File: config.mk
export PLATFORM = ihp-sg13g2
export DESIGN_NAME = truth_table_scanner
export DESIGN_NICKNAME = d
export VERILOG_FILES = /design/src/rtl/truth_table_scanner.sv
export SDC_FILE = /design/constraint.sdc
export NUM_CORES = 1
export LEC_CHECK = 0
export BUFFER_PORTS_ARGS = -buffer_cell sg13g2_buf_2
export CAP_MARGIN = 20
export CORE_UTILIZATION = 50
export CTS_BUF_LIST = sg13g2_buf_4 sg13g2_buf_8 sg13g2_buf_16
export CTS_CLUSTER_DIAMETER = 120
export DETAILED_ROUTE_END_ITERATION = 7
export PLACE_DENSITY_LB_ADDON = 0.2
export SYNTH_ARGS = -nofsm -noshare
export SYNTH_HDL_FRONTEND = slang
export SYNTH_SLANG_ARGS = --single-unit
File: constraint.sdc
create_clock -name clk_i -period 3.8 [get_ports clk_i]
set_clock_uncertainty 0.15 [all_clocks]
set_input_delay 0.19 -clock clk_i [delete_from_list [all_inputs] [get_ports clk_i]]
set_output_delay 0.19 -clock clk_i [all_outputs]
set_load 0.1 [all_outputs]
File: src/rtl/truth_table_scanner.sv
// Stimulus/capture harness for a 4-input combinational function: walks a,b,c,d
// through all 16 vectors, captures f into a truth table and checks it against EXPECTED.
module truth_table_scanner #(
    parameter int unsigned SETTLE   = 1,
    parameter logic [15:0] EXPECTED = 16'hFFAF
) (
    input  logic        clk_i,
    input  logic        rst_i,
    input  logic        start_i,
    input  logic        f_i,
    output logic        a_o,
    output logic        b_o,
    output logic        c_o,
    output logic        d_o,
    output logic        busy_o,
    output logic        done_o,
    output logic        pass_o,
    output logic [4:0]  err_count_o,
    output logic [15:0] tt_out_o
);

    typedef enum logic [1:0] {
        ST_IDLE  = 2'd0,
        ST_SCAN  = 2'd1,
        ST_CHECK = 2'd2
    } state_e;

    localparam logic [7:0] SETTLE_LAST = 8'(SETTLE - 1);

    function automatic logic [4:0] popcount16(input logic [15:0] v);
        logic [4:0] n;
        n = 5'd0;
        for (int i = 0; i < 16; i++) begin
            n = n + {4'd0, v[i]};
        end
        return n;
    endfunction

    state_e      state_q;
    logic [3:0]  vec_q;
    logic [7:0]  cnt_q;
    logic        busy_q;
    logic        done_q;
    logic        pass_q;
    logic [4:0]  err_q;
    logic [15:0] tt_q;

    logic [15:0] diff_d;
    logic [4:0]  err_d;
    logic        pass_d;

    // Comparison of the captured table against the golden one, consumed in CHECK.
    always_comb begin
        diff_d = tt_q ^ EXPECTED;
        err_d  = popcount16(diff_d);
        pass_d = (diff_d == 16'h0000);
    end

    // Scan controller: vector walk, settle counting, capture and result latch.
    always_ff @(posedge clk_i or posedge rst_i) begin
        if (rst_i) begin
            state_q <= ST_IDLE;
            vec_q   <= 4'd0;
            cnt_q   <= 8'd0;
            busy_q  <= 1'b0;
            done_q  <= 1'b0;
            pass_q  <= 1'b0;
            err_q   <= 5'd0;
            tt_q    <= 16'h0000;
        end else begin
            case (state_q)
                ST_IDLE: begin
                    if (start_i) begin
                        state_q <= ST_SCAN;
                        vec_q   <= 4'd0;
                        cnt_q   <= 8'd0;
                        busy_q  <= 1'b1;
                        done_q  <= 1'b0;
                        pass_q  <= 1'b0;
                        err_q   <= 5'd0;
                        tt_q    <= 16'h0000;
                    end else begin
                        state_q <= ST_IDLE;
                    end
                end
                ST_SCAN: begin
                    if (cnt_q == SETTLE_LAST) begin
                        cnt_q        <= 8'd0;
                        tt_q[vec_q]  <= f_i;
                        if (vec_q == 4'd15) begin
                            state_q <= ST_CHECK;
                        end else begin
                            vec_q <= vec_q + 4'd1;
                        end
                    end else begin
                        cnt_q <= cnt_q + 8'd1;
                    end
                end
                ST_CHECK: begin
                    err_q   <= err_d;
                    pass_q  <= pass_d;
                    done_q  <= 1'b1;
                    busy_q  <= 1'b0;
                    vec_q   <= 4'd0;
                    state_q <= ST_IDLE;
                end
                default: begin
                    state_q <= ST_IDLE;
                    vec_q   <= 4'd0;
                    cnt_q   <= 8'd0;
                    busy_q  <= 1'b0;
                end
            endcase
        end
    end

    assign a_o         = vec_q[3];
    assign b_o         = vec_q[2];
    assign c_o         = vec_q[1];
    assign d_o         = vec_q[0];
    assign busy_o      = busy_q;
    assign done_o      = done_q;
    assign pass_o      = pass_q;
    assign err_count_o = err_q;
    assign tt_out_o    = tt_q;

endmodule
== Word level (Yosys, flattened, before mapping) ==
Index checks and enable logic that the tools add are counted.
Operators by class
  equal/unequal tests: 7
  $lt $le $gt $ge: 2
  mux-type cells: 24
  reduce and logical (&&, ||, !) cells: 12
  $add $sub $neg: 17
  bitwise gates (word level): 3
Operators with widths (count)
  $add 5x1->5: 11
  $mux 16: 2
  $pmux 16 s2: 1
  $pmux 8 s3: 1
  $bwmux 16: 1
  $logic_not 16->1: 1
  $mux 8: 2
  $not 14->14: 1
  $mux 4: 3
  $pmux 5 s2: 1
  $add 8x1->8 const B: 1
  $logic_not 8->1: 1
  $ne 2x2->1 const B: 4
  $pmux 4 s2: 1
  $reduce_and 2->1: 4
  $pmux 1 s2: 3
  $reduce_and 3->1: 2
  $add 4x1->5: 1
  $lt 4x5->1 const B: 1
  $mux 5: 1
  $add 3x1->4: 1
  $add 4x1->4 const B: 1
  $demux 1 s4: 1
  $eq 4x4->1 const B: 1
  12 further kinds: 18
Storage, ports and cells
  logic and storage cells: 73
  bits in registers: 38

== Logic depth before layout (Yosys ltp) ==
  depth in word-level cells: 17
  depth in mapped cells: 11
  gate-level depth less buffers: 10

== Worst setup path before layout ==
OpenSTA, ideal clock, no wires.
  kind: reg-to-reg
  start point: register tt_q[9] (netlist: tt_out_o[9])
  end point: register err_q[3] (netlist: err_count_o[3])
  data required time: 3.532 ns
  path buffers: 0
  clock period less this slack: 2.442 ns
  data arrival time: 2.174 ns
  path slack: 1.358 ns
  cell stages (with the launch flop): 11
  cells stage by stage: dfrbpq_1 xnor2_1 xor2_1 xnor2_1 mux2_1 nand4_1 a21oi_2 o21ai_1 a221oi_1 or3_1 and3_1
On the way
  word-level cells in the longest chain between the ends: 9
RTL lines
  start, declared: line 46  | logic [15:0] tt_q;
  start signal, assigned by index: line 89  | tt_q[vec_q] <= f_i;
  $not 14->14 (no line)
  $add 5x1->5 (7 in series): line 34  | n = n + {4'd0, v[i]};
  $pmux 5 s2: line 71  | case (state_q)
  end signal, assigned: line 100  | err_q <= err_d;
  end, declared: line 45  | logic [4:0] err_q;
No other way between the ends.
A chain may end at the register's enable or synchronous reset.

== Worst setup path after layout ==
  start point: register tt_q[3] (netlist: tt_out_o[3])
  end point: register err_q[3] (netlist: err_count_o[3])
On the way
  word-level cells in the longest chain between the ends: 15
RTL lines (line)
  $not 14->14 (no line)
  $add 3x1->4: 34
  $add 4x1->5: 34
  $add 5x1->5 (11 in series): 34
  $pmux 5 s2: 71
No other way between the ends.

==> reports/results.txt <==
r2r startpoint = tt_out_o[3]$_DFFE_PP0P_
CTS Hold Bufs = 0
initial core utilization = 52.2%
setup TNS = 0 ns
Fmax achieved = 433 MHz
Layout Cells excl Fill = 359
Longest Clk Path Bufs = 2
Post-CTS Setup Inserts = 0
Core Area = 0.00849 mm2
final worst path period share = 60.8%
area share of the largest cell type after synthesis = 42.0%
# DRC = 0
vias in the first global route = 2329
Slew @ Worst Pin = 0.322 ns
R2R setup slack = 1.49 ns
Detail Placement HPWL = 6580 um
Synth area leader = dfrbpq_1
routed length per instance = 23.8 um
crit path kind = flip-flop to flip-flop
largest net degree at the start of global routing = 9
Die ar. = 0.0167 mm2
htree depth = 3
number of max-cap violations = 0
final worst setup slack = 1.49 ns
Skew-Pair Late Insertion Delay = 0.23 ns
Total GRT Usage = 7.39%
cts repair resizes = 0
Sink Count = 38
DR pass1 iterations = 4
CTS tree = done
Rows = 24
via count = 2336
register cell area after layout = 0.00186 mm2
Worst Hold Class = primary input to flip-flop
Tmin final = 2.31 ns
post-layout net count = 363
clock-pin slew on the worst setup and hold paths = 0.05 ns
diodes inserted = 0
I/O pin total = 32
layout cell share with drive strength beyond 1 = 11.7%
initial antenna violation count = 0
Die Wd = 129 um
most frequent cell after synthesis = o21ai_1
hold path start = start_i
Mapped Cells = 310
synth unique cells = 27
CTS root buf = buf_4
Startpoint Class = flip-flop
multi-input logic area = 0.00242 mm2
Placement Cell Area = 0.00476 mm2
Routed WL = 8540 um
CP max FO = 8
VDD IR max = 3.18 mV
RSZ-0062 raised after global routing = no
Post-Syn Nets = 314
ranking of synthesized cells by area = dfrbpq_1, o21ai_1, nand2_1
synth warn = 1
GPL Wtd Cong = 0.472
max-fanout violation count = 0
Max Slew Vio Count = 0
Die Ht = 129 um
post-synthesis sequential area ratio = 42.0%
first-pass GRT wire length = 13900 um
DR vias/cell = 6.51
routed wl Metal4 = 234 um
Avg Inst Size Synth = 14.3 um2
PD cells = 489 mW/mm2
Layout area overhead = 10.6%
#FFs+latches synth = 38
setup violators final = 0
leak pwr = 243 nW
RR Endpoint = err_count_o[3]$_DFFE_PP0P_
Final Hold Viols = 0
status = finished clean
initial DRC count = 153
synthesized area = 0.00444 mm2
WL Metal2 = 4430 um
routed wl Metal3 = 3880 um
Setup crit end kind = flip-flop
Slew HR = 87.2%
Num CTS Buffers = 9
Port Buf Inserts = 31
CP arrival = 2.27 ns
Final Instance Area = 0.00491 mm2
Synth top cells by count = o21ai_1, nand2_1, dfrbpq_1
Hold Path End = cnt_q[7]$_DFFE_PP0P_
Final ANT Viol Nets = 0
fillers = 493
grt total ovfl = 0
pre-CTS setup slack = 1.50 ns
Hold Crit Depth = 4
Synth Flop Type = dfrbpq_1
# placed instances = 348
worst hold slack = 0.0923 ns
CP required = 3.76 ns
R2R cell count = 10
# Taps = 0
[registers in the layout, indices dropped and copies added (netlist names)]
register,cells
tt_out_o,16
cnt_q,8
err_count_o,5
vec_q,4
state_q,2
busy_o,1
done_o,1
pass_o,1
[layout make-up]
cell class	instances	area share (%)
sequential	38	37.9
clock inverter	2	0.222
multi-input combinational	248	49.4
clock buffer	9	2.66
timing repair buffer	48	8.25
inverter	14	1.55
[worst max path at each step]
stage                                 start  slack (ns)                          to
floorplan           tt_out_o[9]$_DFFE_PP0P_        1.36  err_count_o[3]$_DFFE_PP0P_
global placement    tt_out_o[3]$_DFFE_PP0P_        1.59  err_count_o[3]$_DFFE_PP0P_
detailed placement  tt_out_o[3]$_DFFE_PP0P_        1.50  err_count_o[3]$_DFFE_PP0P_
CTS                 tt_out_o[3]$_DFFE_PP0P_        1.48  err_count_o[3]$_DFFE_PP0P_
global route        tt_out_o[3]$_DFFE_PP0P_        1.33  err_count_o[3]$_DFFE_PP0P_
finish              tt_out_o[3]$_DFFE_PP0P_        1.49  err_count_o[3]$_DFFE_PP0P_
[layout by cell type (no fill, tap or decap), types with 3 or more instances in the layout]
master    count
o21ai_1      57
nand2_1      40
dfrbpq_1     38
buf_2        31
a21oi_1      27
xnor2_1      20
buf_1        17
inv_1        16
nor2_1       15
nand2b_1     10
nand3_1      10
a21o_1        9
a22oi_1       9
buf_4         9
nor2b_1       8
nor4_1        6
and2_1        6
or2_1         6
xor2_1        5
nor3_1        4
a221oi_1      4
nand4_1       4
and3_1        3
[critical path, stage by stage (launching register included)]
cell	delay, ns
dfrbpq_1	0.23
xnor2_1	0.18
xor2_1	0.22
xnor2_1	0.31
a21o_1	0.19
nand4_1	0.15
a21oi_2	0.11
o21ai_1	0.08
a221oi_1	0.29
or3_1	0.18
and3_1	0.11
[metrics by stage]
stage                     util (%)  power, W
after CTS                     57.8   0.00241
after detailed placement      56.1   0.00223
after global routing          57.8   0.00257
after global placement        56.1   0.00221
after floorplan                  -   0.00195
final                         57.8   0.00240
[per-layer routing]
layer   GRT usage [%]  part of all wire (%)
Metal5              0                     0
Metal3           12.0                    45
Metal4              0                   2.7
Metal2           18.2                    52
[cell families after synthesis]
logic type	Yosys count	synth area share (%)
buf+inv	24	3.44
simple gates	115	22.4
compound gates	107	23.6
flops	38	42.0
mux	1	0.409
xor+xnor	25	8.18
[power breakdown]
part / switching (W) / total (W) / internal, W
registers: 0.0000969 / 0.000793 / 0.000697
clock network: 0.0000902 / 0.000179 / 0.0000883
logic: 0.000972 / 0.00143 / 0.000455
No activity file was read; power rests on OpenSTA's default activity.
